<file path="config.mk">
export PLATFORM = asap7
export DESIGN_NAME = alt_mem_ddrx_wdata_addr_alloc
export DESIGN_NICKNAME = d
export VERILOG_FILES = /design/src/rtl/alt_mem_ddrx_wdata_addr_alloc.sv
export SDC_FILE = /design/constraint.sdc
export NUM_CORES = 1
export LEC_CHECK = 0
export ABC_AREA = 1
export BUFFER_PORTS_ARGS = -buffer_cell BUFx2_ASAP7_75t_R
export CORE_MARGIN = 1
export CORE_UTILIZATION = 45
export CORNER = BC
export CTS_CLUSTER_SIZE = 20
export DETAILED_ROUTE_END_ITERATION = 7
export SYNTH_ARGS = -nofsm -noshare
export SYNTH_HDL_FRONTEND = slang
export SYNTH_SLANG_ARGS = --single-unit
</file>
<file path="constraint.sdc">
# times in ps, capacitances in fF
create_clock -name ctl_clk -period 240 [get_ports ctl_clk]
set_input_delay 12 -clock ctl_clk [delete_from_list [all_inputs] [get_ports ctl_clk]]
set_output_delay 12 -clock ctl_clk [all_outputs]
set_load 5 [all_outputs]
</file>
<file path="src/rtl/alt_mem_ddrx_wdata_addr_alloc.sv">
// rtl/alt_mem_ddrx_wdata_addr_alloc.sv - write-data buffer address allocator with dataid FIFO
module alt_mem_ddrx_wdata_addr_alloc #(
    parameter int CFG_BUFFER_ADDR_WIDTH      = 6,
    parameter int CFG_INT_SIZE_WIDTH         = 4,
    parameter int CFG_DATAID_FIFO_ADDR_WIDTH = 2
) (
    input  logic                             ctl_clk,
    input  logic                             ctl_reset_n,
    input  logic                             cmd_valid,
    input  logic [CFG_INT_SIZE_WIDTH-1:0]    cmd_size,
    output logic                             cmd_ready,
    input  logic                             wdata_valid,
    output logic                             wdata_ready,
    output logic                             writeif_valid,
    output logic [CFG_BUFFER_ADDR_WIDTH-1:0] writeif_address,
    output logic                             writeif_address_blocked,
    input  logic                             writeif_ready,
    output logic                             dataid_valid,
    output logic [CFG_BUFFER_ADDR_WIDTH-1:0] dataid_address,
    output logic [CFG_INT_SIZE_WIDTH-1:0]    dataid_size,
    input  logic                             dataid_ready,
    output logic                             err_zero_size
);

    localparam int FIFO_DEPTH = 1 << CFG_DATAID_FIFO_ADDR_WIDTH;

    typedef enum logic {
        IDLE  = 1'b0,
        BURST = 1'b1
    } state_t;

    state_t                                  state;
    state_t                                  state_nxt;

    logic [CFG_BUFFER_ADDR_WIDTH-1:0]        wr_ptr;
    logic [CFG_BUFFER_ADDR_WIDTH-1:0]        start_addr;
    logic [CFG_INT_SIZE_WIDTH-1:0]           beat_cnt;
    logic [CFG_INT_SIZE_WIDTH-1:0]           burst_size;

    logic [CFG_BUFFER_ADDR_WIDTH-1:0]        fifo_addr_mem [FIFO_DEPTH];
    logic [CFG_INT_SIZE_WIDTH-1:0]           fifo_size_mem [FIFO_DEPTH];
    logic [CFG_DATAID_FIFO_ADDR_WIDTH-1:0]   fifo_wr_ptr;
    logic [CFG_DATAID_FIFO_ADDR_WIDTH-1:0]   fifo_rd_ptr;
    logic [CFG_DATAID_FIFO_ADDR_WIDTH:0]     fifo_count;

    logic                                    cmd_accept;
    logic                                    cmd_is_zero;
    logic                                    beat_accept;
    logic                                    last_beat;
    logic                                    fifo_push;
    logic                                    fifo_pop;

    // Count never exceeds depth, so its MSB alone marks a full FIFO.
    assign cmd_ready               = (state == IDLE) & ~fifo_count[CFG_DATAID_FIFO_ADDR_WIDTH];
    // Blocking depends on registered state only to keep the buffer-manager handshake loop-free.
    assign writeif_address_blocked = (state != BURST);
    assign writeif_valid           = wdata_valid & (state == BURST);
    assign wdata_ready             = writeif_ready & (state == BURST);
    assign writeif_address         = wr_ptr;

    assign cmd_accept  = cmd_valid & cmd_ready;
    assign cmd_is_zero = (cmd_size == '0);
    assign beat_accept = writeif_valid & writeif_ready;
    assign last_beat   = beat_accept & (beat_cnt == CFG_INT_SIZE_WIDTH'(1));
    assign fifo_push   = last_beat;
    assign fifo_pop    = dataid_valid & dataid_ready;

    assign dataid_valid   = (fifo_count != '0);
    assign dataid_address = fifo_addr_mem[fifo_rd_ptr];
    assign dataid_size    = fifo_size_mem[fifo_rd_ptr];

    // State register.
    always_ff @(posedge ctl_clk or negedge ctl_reset_n) begin
        if (!ctl_reset_n) begin
            state <= IDLE;
        end else begin
            state <= state_nxt;
        end
    end

    // Next-state: start a burst on a non-empty command, finish on its last beat.
    always_comb begin
        state_nxt = state;
        case (state)
            IDLE: begin
                if (cmd_accept && !cmd_is_zero) begin
                    state_nxt = BURST;
                end
            end
            BURST: begin
                if (last_beat) begin
                    state_nxt = IDLE;
                end
            end
            default: state_nxt = IDLE;
        endcase
    end

    // Capture burst start and length when a command is taken.
    always_ff @(posedge ctl_clk or negedge ctl_reset_n) begin
        if (!ctl_reset_n) begin
            start_addr <= '0;
            burst_size <= '0;
        end else if (cmd_accept && !cmd_is_zero) begin
            start_addr <= wr_ptr;
            burst_size <= cmd_size;
        end
    end

    // Beat counter: loaded by the command, decremented per accepted beat.
    always_ff @(posedge ctl_clk or negedge ctl_reset_n) begin
        if (!ctl_reset_n) begin
            beat_cnt <= '0;
        end else if (cmd_accept && !cmd_is_zero) begin
            beat_cnt <= cmd_size;
        end else if (beat_accept) begin
            beat_cnt <= beat_cnt - CFG_INT_SIZE_WIDTH'(1);
        end
    end

    // Write pointer advances one slot per accepted beat and wraps naturally.
    always_ff @(posedge ctl_clk or negedge ctl_reset_n) begin
        if (!ctl_reset_n) begin
            wr_ptr <= '0;
        end else if (beat_accept) begin
            wr_ptr <= wr_ptr + CFG_BUFFER_ADDR_WIDTH'(1);
        end
    end

    // Sticky error for zero-length commands, which are otherwise dropped.
    always_ff @(posedge ctl_clk or negedge ctl_reset_n) begin
        if (!ctl_reset_n) begin
            err_zero_size <= 1'b0;
        end else if (cmd_accept && cmd_is_zero) begin
            err_zero_size <= 1'b1;
        end
    end

    // Dataid FIFO storage: one record per completed burst.
    always_ff @(posedge ctl_clk or negedge ctl_reset_n) begin
        if (!ctl_reset_n) begin
            for (int i = 0; i < FIFO_DEPTH; i++) begin
                fifo_addr_mem[i] <= '0;
                fifo_size_mem[i] <= '0;
            end
        end else if (fifo_push) begin
            fifo_addr_mem[fifo_wr_ptr] <= start_addr;
            fifo_size_mem[fifo_wr_ptr] <= burst_size;
        end
    end

    // Dataid FIFO pointers and occupancy; simultaneous push and pop keeps the count.
    always_ff @(posedge ctl_clk or negedge ctl_reset_n) begin
        if (!ctl_reset_n) begin
            fifo_wr_ptr <= '0;
            fifo_rd_ptr <= '0;
            fifo_count  <= '0;
        end else begin
            if (fifo_push) begin
                fifo_wr_ptr <= fifo_wr_ptr + CFG_DATAID_FIFO_ADDR_WIDTH'(1);
            end
            if (fifo_pop) begin
                fifo_rd_ptr <= fifo_rd_ptr + CFG_DATAID_FIFO_ADDR_WIDTH'(1);
            end
            case ({fifo_push, fifo_pop})
                2'b10:   fifo_count <= fifo_count + (CFG_DATAID_FIFO_ADDR_WIDTH+1)'(1);
                2'b01:   fifo_count <= fifo_count - (CFG_DATAID_FIFO_ADDR_WIDTH+1)'(1);
                default: fifo_count <= fifo_count;
            endcase
        end
    end

endmodule

</file>
* Yosys cells after proc, flatten, opt, wreduce, memory -nomap -nowiden
Index checks and enable logic that the tools add are counted.
Operators by class: add/sub/neg operators 6, magnitude comparators 3, equal/unequal tests 3, muxes and demuxes 18, bitwise operators 11, reductions and logical operators 8
Operator list (count):
- bitwise mux 24 bit | 1
- two-way mux 4 bit | 5
- two-way mux 6 bit | 3
- bitwise mux 16 bit | 1
- binary-select mux 6 bit (select 2 bit) | 1
- demux 6 bit (select 2 bit) | 1
- binary-select mux 4 bit (select 2 bit) | 1
- demux 4 bit (select 2 bit) | 1
- bitwise AND 1 bit | 7
- adder 6 x 1 -> 6 bit (second input constant) | 1
- >= comparator 3 bit (second input constant) | 2
- inverter 2 -> 3 bit | 2
- case mux 3 bit (2 select lines) | 1
- adder 2 x 1 -> 2 bit (second input constant) | 2
- equality test 4 x 1 -> 1 bit (second input constant) | 1
- zero test 4 bit | 1
- nonzero test 2 bit | 2
- subtractor 4 x 1 -> 4 bit (second input constant) | 1
- adder 3 x 1 -> 3 bit (second input constant) | 1
- logical AND 1 bit | 3
- < comparator 3 x 1 -> 1 bit (second input constant) | 1
- nonzero test 3 bit | 1
- subtractor 3 x 1 -> 3 bit (second input constant) | 1
- equality test 2 x 1 -> 1 bit (second input constant) | 1
- other kinds (5) | 7
Word-level totals: register bits 69, input port bits 10, output and inout port bits 22, logic and storage cells 66

* Logic depth before layout (Yosys ltp)
Gate-level depths: netlist of run 1.
word-level depth 6, gate-level depth with buffers 8

* Worst setup path before layout of run 1
Ideal clock, no wire load.
path type register to register, start point register state, end point register fifo_count[0], setup time 14.7 ps, data arrival time 194.6 ps, required time 225.3 ps, path slack 30.7 ps, cell stages (with the launch flop) 6, clock period less this slack 209.3 ps, path through DFFASRHQNx1 -> BUFx6f -> NOR3x1 -> NAND2x1 -> XOR2x2 -> XNOR2x2
Between the ends: longest elaborated chain between the ends 5
Ends and longest elaborated chain:
- start, declared | RTL line 32 | state_t state;
- start signal, assigned | RTL line 77 | state <= state_nxt;
- bitwise AND 1 bit * | RTL line 57 | assign writeif_valid = wdata_valid & (state == BURST);
- bitwise AND 1 bit * | RTL line 63 | assign beat_accept = writeif_valid & writeif_ready;
- bitwise AND 1 bit * | RTL line 64 | assign last_beat = beat_accept & (beat_cnt == CFG_INT_SIZE_WIDTH'(1));
- equality test 2 x 1 -> 1 bit / equality test 2 bit (equally long branches) | RTL line 165 | case ({fifo_push, fifo_pop})
- case mux 3 bit (2 select lines) / nonzero test 2 bit (equally long branches)
- end signal, assigned | RTL line 166 | 2'b10: fifo_count <= fifo_count + (CFG_DATAID_FIFO_ADDR_WIDTH+1)'(1);
- end signal, assigned | RTL line 167 | 2'b01: fifo_count <= fifo_count - (CFG_DATAID_FIFO_ADDR_WIDTH+1)'(1);
- end signal, assigned | RTL line 168 | default: fifo_count <= fifo_count;
- end, declared | RTL line 44 | logic [CFG_DATAID_FIFO_ADDR_WIDTH:0] fifo_count;
Every way passes the cells marked *; elsewhere a longest branch is shown, timed or not. A chain may end at the register's enable or synchronous reset.

* Worst setup path in the final report of run 1
start point register fifo_rd_ptr[1], end point output dataid_address[3]
Between the ends: longest elaborated chain between the ends 4
Ends and longest elaborated chain:
- start, declared | RTL line 43 | logic [CFG_DATAID_FIFO_ADDR_WIDTH-1:0] fifo_rd_ptr;
- start signal, assigned | RTL line 163 | fifo_rd_ptr <= fifo_rd_ptr + CFG_DATAID_FIFO_ADDR_WIDTH'(1);
- inverter 2 -> 3 bit (not written as such) | RTL line 69 | assign dataid_address = fifo_addr_mem[fifo_rd_ptr];
- binary-select mux 6 bit (select 2 bit) | RTL line 69
- two-way mux 6 bit (not written as such) (2 in a row) | RTL line 69
- end, declared | RTL line 19 | output logic [CFG_BUFFER_ADDR_WIDTH-1:0] dataid_address,
Every way passes these cells. The select of a mux whose other input is x is not followed.

==> results of run 1 <==
## area by class of cell
cell class,instances,area share (%)
clock inverter,6,0.858
tie,69,4.80
clock buffer,10,1.83
inverter,63,4.43
tap,80,3.71
sequential,69,41.6
timing repair buffer,50,5.98
multi-input combinational,231,36.8
## registers in the layout, indices dropped and copies added (netlist names)
name             flops
fifo_addr_mem       24
fifo_size_mem       16
start_addr           6
writeif_address      6
beat_cnt             4
burst_size           4
fifo_count           3
fifo_rd_ptr          2
fifo_wr_ptr          2
err_zero_size        1
state                1
## synthesized netlist by cell type (all sizes together)
cell	number
XNOR2	1
AO21	89
NAND3	6
OR4	1
XOR2	10
BUF	26
NAND2	35
TIEHI	1
NOR3	3
AND2	5
INV	63
OA21	2
AOI21	2
OR2	2
AND3	3
OAI21	12
NOR2	60
DFFASRHQN	69
## kinds of logic (layout without fill, tap and decap cells)
kind of cell           after synthesis  count (layout)  synth area share, %
AO/OA/AOI/OAI                      105             105                 18.8
flip-flops                          69              69                 48.1
XOR/XNOR                            11              11                 3.24
AND/OR/NAND/NOR                    115             115                 20.5
other                                1              69               0.0804
buffers and inverters               89             129                 9.38
## final timing paths
check | endpoint | from | slack [ps]
worst max-delay path | dataid_address[3] | fifo_rd_ptr[1] | 30
worst min-delay path | fifo_addr_mem[13] | ctl_reset_n | -9
worst max register to register | fifo_addr_mem[7] | beat_cnt[1] | 33
worst min register to register | err_zero_size | err_zero_size | 47
max in group asynchronous | burst_size[3] | ctl_reset_n | 193
min in group ctl_clk | writeif_address[5] | wdata_valid | 3
## critical path: cells and delay by family, from the launching register on
kind,cells,cell delay [ps]
buf+inv,2,50
flops,1,47
compound gates,2,40
simple gates,1,10
## per-stage QoR
| step | util [%] | hold WS (ps) | cells | setup slack, ps | power [mW] |
|---|---|---|---|---|---|
| 6_report | 53.1 | -9.26 | 578 | 30.3 | 2.13 |
| 5_1_grt | 53.1 | 2.22 | 578 | 21.5 | 2.21 |
| 4_1_cts | 53.1 | 1.48 | 578 | 7.54 | 2.15 |
| 3_5_place_dp | 51.0 | 33.3 | 551 | 37.4 | 1.84 |
| 3_3_place_gp | 51.0 | 33.2 | 551 | 39.9 | 1.83 |
| 2_1_floorplan | - | -4.90 | 458 | 30.7 | 1.69 |
## power by group through the flow
stage,clock network (mW),logic [mW],registers [mW]
after floorplan,0,0.949,0.745
after global placement,0,1.01,0.821
after detailed placement,0,1.02,0.823
after CTS,0.313,1.02,0.812
after global routing,0.326,1.06,0.825
final,0.310,1.01,0.811
## metal layers
layer | GRT usage (%) | vias up | part of all wire [%]
M7 | 0 | - | 0
M6 | 0 | 0 | 0
M5 | 2.35 | 0 | 2.2
M4 | 1.65 | 22 | 6.3
M3 | 12.8 | 136 | 47
M2 | 16.5 | 1855 | 44
M1 | - | 1339 | -
## repair_timing
item | CTS | global route
endpoints found under the setup margin | 0 | 2
endpoints found under the hold margin | 13 | 0
hold buffers | 11 | 0
gates resized for setup | 0 | 1
==> run summary, run 1 <==
Logic pwr share: 47.5%
Max Fanout on Critical Path: 20
Worst Max-Slew Pin Slew: 201 ps
Worst-Skew Late Latency: 47 ps
CTS max path bufs: 2
Power density over the cells: 34000 nW/um^2
P_leak: 28.5 nW
Worst path slowest cell: DFFASRHQNx1
Area grow syn2layout: 15.5%
Die Wd: 13.0 microns
Design area: 62.9 sq um
Clk pwr share: 14.5%
Peak Freq: 4770 MHz
WS Path Type: flip-flop to output pin
Htree depth: 3
Final hold vios: 9
Critical path's largest stage delay: 47 ps
# DRC: 0
Post-synthesis cell count: 390
Storage cell area: 26.2 sq um
# IOs: 32
Most frequent cells in the layout: DFFASRHQNx1 (69), TIEHIx1 (69), INVx1 (61)
Sw Pwr: 904 uW
Wire length of the first global-routing pass: 1460 microns
Worst Hold Class: input port to async pin
Rows: 40
Core ar.: 118 sq um
Final nets: 503
Failing checks: hold timing
Max_cap viols: 0
Post-Syn Area: 54.4 sq um
Warnings from Yosys: 1
Antenna Cells: 0
CP Launch Type: flip-flop
Yosys reg bits: 69
M3 wire len: 416 microns
Port Buf Inserts: 31
Sw Ratio: 42.4%
RSZ-0062 raised after global routing: false
Vert. Die Dim: 13.0 microns
Crit share post-route: 87.4%
Seq/Total Area, Yosys: 48.1%
FF-to-FF path depth: 6
Die area: 169 sq um
Critical Path End Type: output pin
Final min period: 210 ps
CP Data Arrival Time: 198 ps
Initial core utilization: 46.0%
Syn_area_per_cell: 0.140 sq um
CTS tree: done
Final setup TNS: 0 ps
Max-slew headroom at the worst pin: 37.2%
DRT Pass-1 Iters: 4
Total gr overflow: 0
Fillers: 682
Synth area leader: DFFASRHQNx1
Hold_ws: -9.26 ps
Vias/cell: 5.80
Share of power burned in registers: 38.0%
Root Buffer: BUFx4
Vias in the first global route: 3133
Pint: 1.23 mW
Routed Antenna Nets: 0
Multi-input gate area: 23.1 sq um
Slew Viols, Final: 0
Netlist cell types: 24
Dpl hpwl: 616 microns
Vias: 3352
Final setup fails: 0
CTS Buf Count: 9
CTS clk-pin slew, worst paths: 18 ps
Largest net degree at the start of global routing: 70
Outcome: finished with violations
Wire per inst: 1.53 microns
Share of layout cells above drive strength 1: 27.1%
DRT M2 WL: 391 microns
GRT Util Overall: 6.74%
GPL Wtd Cong: 0.512
Top cell type's share of synthesized area: 48.1%
Final wirelength: 883 microns
Starting DRT DRC Count: 53
Top post-synthesis cells by area: DFFASRHQNx1 (48%), NOR2x1 (9.3%), AO21x1 (7.9%)
Data required, critical path: 228 ps
Worst-path cell chain: BUFx3 -> AO21x1 -> AO21x1 -> NAND2x1 -> BUFx2
Placed Instance Area: 60.3 sq um
CTS Sinks: 69
Setup repair bufs after CTS: 0
Top cell by count, worst path: AO21x1
Worst VDD drop: 0.0133 V
Worst Skew: 2.50 ps
DR WL M4: 56 microns
No activity file was read; power rests on OpenSTA's default activity.
==> inputs of run 2 (changes only) <==
Settings changed: ABC_AREA 1 to default, CAP_MARGIN from default to 0.
==> run summary, run 2 <==
CTS Buf Count: 9 (unchanged)
Worst Hold Class: input port to async pin
Synth top cells by count: DFFASRHQNx1 (69), INVx1 (40), AOI21x1 (36)
Top Family by Delay on Critical Path: buffers and inverters
Final min period: 230 ps (+20.3 ps)
Die Wd: 12.9 microns (-1.1%)
GPL Wtd Cong: 0.542 (+5.8%)
P_leak: 33.1 nW (+16%)
Seq/Total Area, Yosys: 49.3% (+1.3 points)
# IOs: 32 (unchanged)
Worst Skew: 3.30 ps (+0.802 ps)
FF-to-FF setup slack: 25 ps (-9 ps)
Starting DRT DRC Count: 72 (+36%)
Top cell type's share of synthesized area: 49.3% (+1.3 points)
Most frequent cells in the layout: DFFASRHQNx1 (69), TIEHIx1 (69), BUFx2 (46)
Final setup fails: 0 (unchanged)
Largest net degree at the start of global routing: 42 (-40%)
CTS clk-pin slew, worst paths: 17 ps (-2 ps)
FF-to-FF Start: beat_cnt[1]
CP Launch Type: flip-flop
CTS Sinks: 69 (unchanged)
WS Path Type: flip-flop to output pin
Pwr Total: 2.26 mW (+5.9%)
Power density over the cells: 36800 nW/um^2 (+8.3%)
Max Fanout on Critical Path: 41 (+110%)
Critical Path End Type: output pin
Main synth FF type: DFFASRHQNx1
Final wirelength: 969 microns (+9.7%)
Max reg flops: 24 (unchanged)
GRT Util Overall: 7.56% (+0.82 points)
Ys async rst share: 100% (unchanged)
Wire length of the first global-routing pass: 1570 microns (+7.3%)
Max-slew headroom at the worst pin: 71.1% (+34 points)
Yosys reg bits: 69 (unchanged)
RSZ-0062 raised after global routing: false
Worst-Skew Late Latency: 47 ps (about the same)
Wire per inst: 1.79 microns (+17%)
Outcome: complete, no violations
Post-Syn Area: 53.0 sq um (-2.5%)
Syn_area_per_cell: 0.150 sq um (+7.4%)
Htree depth: 3 (unchanged)
FF-to-FF path depth: 5 (-1)
Top post-synthesis cells by area: DFFASRHQNx1 (49%), AOI21x1 (7.9%), AND2x2 (5.3%)
CTS max path bufs: 2 (unchanged)
Antenna Cells: 0 (unchanged)
Worst-path cell chain: BUFx4 -> NAND2x1 -> OA211x2 -> AO21x1 -> BUFx2
Peak Freq: 4350 MHz (-8.8%)
Final setup TNS: 0 ps (unchanged)
Synth area leader: DFFASRHQNx1
Initial core utilization: 46.6% (+0.67 points)
Max_cap viols: 0 (unchanged)
Netlist cell types: 28 (+17%)
Setup repair bufs after CTS: 0 (unchanged)
Vias in the first global route: 3172 (+1.2%)
CP bufs+invs: 2 (unchanged)
Fillers: 645 (-5.4%)
Final nets: 467 (-7.2%)
Worst Max-Slew Pin Slew: 92.3 ps (-109 ps)
Slew Viols, Final: 0 (unchanged)
Root Buffer: BUFx4
Worst VDD drop: 0.0148 V (+12%)
Crit share post-route: 95.9% (+8.5 points)
Vias: 3342 (-0.30%)
Final core occ: 54.0% (+0.95 points)
Routed Antenna Nets: 0 (unchanged)
Biggest register: fifo_addr_mem
Data required, critical path: 228 ps (about the same)
Area grow syn2layout: 15.9%
Critical path's largest stage delay: 39 ps (-8 ps)
Count leader, synth: DFFASRHQNx1
Total gr overflow: 0 (unchanged)
GR peak layer: M2
Critical R2R Capture: fifo_addr_mem[0]
# DRC: 0 (unchanged)
Dpl hpwl: 676 microns (+9.7%)
CP Data Arrival Time: 218 ps (+20 ps)
M3 GRT Util: 14.8% (+2.1 points)
M2 Use GR: 17.7% (+1.3 points)
Port Buf Inserts: 31 (unchanged)
Die area: 165 sq um (-2.2%)
Final hold vios: 0 (-9)
DRT Pass-1 Iters: 3 (-1)
Warnings from Yosys: 1 (unchanged)
Worst path slowest cell: DFFASRHQNx1
Vert. Die Dim: 12.9 microns (-1.1%)
Core ar.: 114 sq um (-3.9%)
Vias/cell: 6.19 (+6.7%)
Rows: 39 (-2.5%)
CTS tree: done
M4 GRT Util: 2.32% (+0.67 points)
Share of layout cells above drive strength 1: 34.4% (+7.3 points)
Biggest regs: fifo_addr_mem (24), fifo_size_mem (16)
Post-synthesis cell count: 354 (-9.2%)
run 2: cell types whose count changed after synthesis, sizes merged, moves of 12 or more:
cell / before / now
AO21: 89 / 31
NOR2: 60 / 13
AOI21: 2 / 36
NAND2: 35 / 23
AND2: 5 / 45
INV: 63 / 42
run 2: power breakdown:
group | switching [mW] | total, mW | internal (mW)
registers | 0.187 | 0.882 | 0.695
clock network | 0.155 | 0.308 | 0.153
logic | 0.528 | 1.07 | 0.542
run 2: worst max path at each step:
stage / depth (start not counted) / slack (ps) / to / from
after floorplan: 6 / 31 / fifo_size_mem[3] / state
after global placement: 5 / 33 / fifo_addr_mem[3] / beat_cnt[1]
after detailed placement: 5 / 28 / fifo_addr_mem[0] / beat_cnt[1]
after CTS: 5 / 13 / dataid_size[3] / fifo_rd_ptr[1]
after global routing: 5 / 2 / dataid_size[1] / fifo_rd_ptr[1]
final: 5 / 10 / dataid_size[1] / fifo_rd_ptr[1]
run 2: cell type report:
| cell class | instances | area, sq um | share of cell area [%] |
|---|---|---|---|
| clock buffer | 13 | 1.47 | 2.40 |
| clock inverter | 3 | 0.219 | 0.356 |
| inverter | 42 | 1.87 | 3.04 |
| multi-input combinational | 214 | 22.4 | 36.5 |
| sequential | 69 | 26.2 | 42.6 |
| tap | 78 | 2.27 | 3.70 |
| tie | 69 | 3.02 | 4.91 |
| timing repair buffer | 52 | 4.04 | 6.57 |
run 2: cells by family (layout without fill, tap and decap cells):
kind of cell | Yosys count | count (layout) | synth area share [%]
and+or+nand+nor | 106 | 106 | 19.6
AOI/OAI and AO/OA | 96 | 96 | 19.1
buffers and inverters | 70 | 110 | 8.33
DFF | 69 | 69 | 49.3
xor gates and xnor gates | 12 | 12 | 3.63
other | 1 | 69 | 0.0825
run 2: metal layers:
layer  up-vias  wire (microns)  part of all wire (%)
M1        1276               -                     -
M2        1899             403                    42
M3         138             475                    49
M4          27              67                   6.9
M5           2              22                   2.3
M6           0               0                     0
M7           -               0                     0
run 2: worst min-delay path: cells and delay by family:
kind | cells | cell delay [ps]
buffers and inverters | 4 | 57
run 2: stage by stage:
step	worst slack, ps	instances	hold WS, ps	instance area [sq um]
floorplan	31.4	422	-4.90	56.0
global placement	32.9	511	24.4	58.8
detailed placement	28.0	511	25.0	58.8
CTS	13.0	540	1.49	61.4
global route	1.90	540	0.743	61.5
finish	9.93	540	1.04	61.5
run 2: what timing repair did:
item / 4_1_cts / 5_1_grt
endpoints found under the hold margin: 31 / 0
gates resized for setup: 0 / 1
hold buffers: 13 / 0
endpoints found under the setup margin: 0 / 1
==> inputs of run 3 (changes only) <==
Clock period 240 ps to 230 ps, I/O delays scaled along.
==> run summary, run 3 (synthesis gave the netlist of run 2 again) <==
Post-CTS sizing: 0 (unchanged)
P_leak: 33.6 nW (+1.5%)
CP Data Arrival Time: 209 ps (-9 ps)
Area grow syn2layout: 16.6%
Data required, critical path: 219 ps (-10 ps)
Share of layout cells above drive strength 1: 34.7% (+0.28 points)
Final core occ: 54.4% (+0.35 points)
Final min period: 220 ps
DRT M2 WL: 398 microns (-1.2%)
GPL Wtd Cong: 0.551 (+1.7%)
Final worst setup slack: 9.58 ps (-0.348 ps)
Fillers: 626 (-2.9%)
Biggest regs: fifo_addr_mem (24), fifo_size_mem (16)
Vert. Die Dim: 12.9 microns (unchanged)
Starting DRT DRC Count: 44 (-39%)
Core ar.: 114 sq um (unchanged)
GRT Util Overall: 7.46% (-0.094 points)
WS Path Type: flip-flop to output pin
Htree depth: 3 (unchanged)
RSZ-0062 raised after global routing: false
CTS tree: done
Most frequent cells in the layout: DFFASRHQNx1 (69), TIEHIx1 (69), BUFx2 (47)
CTS clk-pin slew, worst paths: 16 ps (about the same)
Vias/cell: 6.26 (+1.2%)
Root Buffer: BUFx4
# DRC: 0 (unchanged)
Biggest register: fifo_addr_mem
Placed Instance Area: 59.1 sq um (+0.55%)
Final hold vios: 0 (unchanged)
Antenna Cells: 0 (unchanged)
Dpl hpwl: 667 microns (-1.3%)
Worst Hold Class: input port to flip-flop
Max-slew headroom at the worst pin: 72.3% (+1.2 points)
# IOs: 32 (unchanged)
Outcome: complete, no violations
Die Wd: 12.9 microns (unchanged)
Final setup fails: 0 (unchanged)
Worst Max-Slew Pin Slew: 88.5 ps (-3.79 ps)
CP Launch Type: flip-flop
Crit share post-route: 95.8%
Design area: 61.8 sq um (+0.64%)
Critical path's largest stage delay: 44 ps (+4 ps)
Power density over the cells: 38500 nW/um^2 (+4.5%)
DR WL M4: 68 microns (+1.5%)
Slew Viols, Final: 0 (unchanged)
Hold_ws: 3.18 ps (+2.14 ps)
Top Layer Used: M5
Total gr overflow: 0 (unchanged)
Final setup TNS: 0 ps (unchanged)
CTS max path bufs: 2 (unchanged)
Max_cap viols: 0 (unchanged)
Peak Freq: 4540 MHz
Max Fanout on Critical Path: 41 (unchanged)
Worst Skew: 2.46 ps (-0.835 ps)
Critical Path End Type: output pin
Die area: 165 sq um (unchanged)
CTS Buf Count: 9 (unchanged)
Final wirelength: 962 microns (-0.72%)
Max reg flops: 24 (unchanged)
Worst VDD drop: 0.0120 V (-19%)
Vias in the first global route: 3089 (-2.6%)
Final nets: 470 (+0.64%)
DRT Pass-1 Iters: 3 (unchanged)
Vias: 3394 (+1.6%)
Place WS: 25.2 ps (-2.88 ps)
Rows: 39 (unchanged)
Routed Antenna Nets: 0 (unchanged)
CTS Sinks: 69 (unchanged)
Initial core utilization: 46.6% (unchanged)
Worst-Skew Late Latency: 46 ps (about the same)
Largest net degree at the start of global routing: 43 (+2.4%)
Worst path slowest cell: DFFASRHQNx1
Port Buf Inserts: 31 (unchanged)
Wire length of the first global-routing pass: 1560 microns (-0.51%)
Wire per inst: 1.77 microns (-1.1%)
M3 wire len: 470 microns (-1.1%)
Worst-path cell chain: BUFx6f -> NAND2x1 -> OA211x2 -> AO21x1 -> BUFx2
[run 3: changes by cell type in the layout (fill, tap and decap cells not counted), sizes merged]
| cell | change |
|---|---|
| INV | -3 |
| BUF | +5 |
[run 3: critical path: cells and delay by family, from the launching register on]
kind / cells / cell delay, ps
compound gates: 2 / 34
buf+inv: 2 / 42
flops: 1 / 43
simple gates: 1 / 21
[run 3: what timing repair did]
item / CTS / global route
hold endpoints to repair: 38 / 0
setup buffers: 0 / 0
endpoints found under the setup margin: 0 / 0
hold buffers: 13 / 0
[run 3: final cells by class]
class                      count  area (sq um)  area share, %
timing repair buffer          55          4.34           7.02
tap                           78          2.27           3.68
tie                           69          3.02           4.88
multi-input combinational    214          22.4           36.2
clock buffer                  15          1.78           2.88
inverter                      42          1.87           3.02
sequential                    69          26.2           42.3
[run 3: per-layer routing]
metal  GRT usage [%]  up-vias
M7                 0        -
M3              14.6      148
M4              2.54       27
M5              2.12        0
M6                 0        0
M2              17.4     1938
M1                 -     1281
[run 3: metrics by stage]
stage          total power, mW  std cells
6_report                  2.38        542
5_1_grt                   2.46        542
4_1_cts                   2.39        542
3_5_place_dp              2.05        514
3_3_place_gp              2.04        514
2_1_floorplan             1.89        422
[run 3: path summary, 6_finish.rpt]
kind                                 from               end  slack [ps]  cells past startpoint
max reg2reg                   beat_cnt[1]  fifo_addr_mem[5]          21                      5
max                        fifo_rd_ptr[1]    dataid_size[1]          10                      5
min reg2reg                 burst_size[0]  fifo_size_mem[4]          49                      1
min in group asynchronous     ctl_reset_n  fifo_size_mem[3]           7                      4
min                           cmd_size[1]       beat_cnt[1]           3                      4
max in group asynchronous     ctl_reset_n       beat_cnt[1]         192                      4
[run 3: power by group]
group,switching [mW],total [mW],internal [mW],leakage (nW)
combinational,0.552,1.12,0.568,23.6
clock,0.151,0.338,0.187,1.42
sequential,0.195,0.921,0.726,8.60
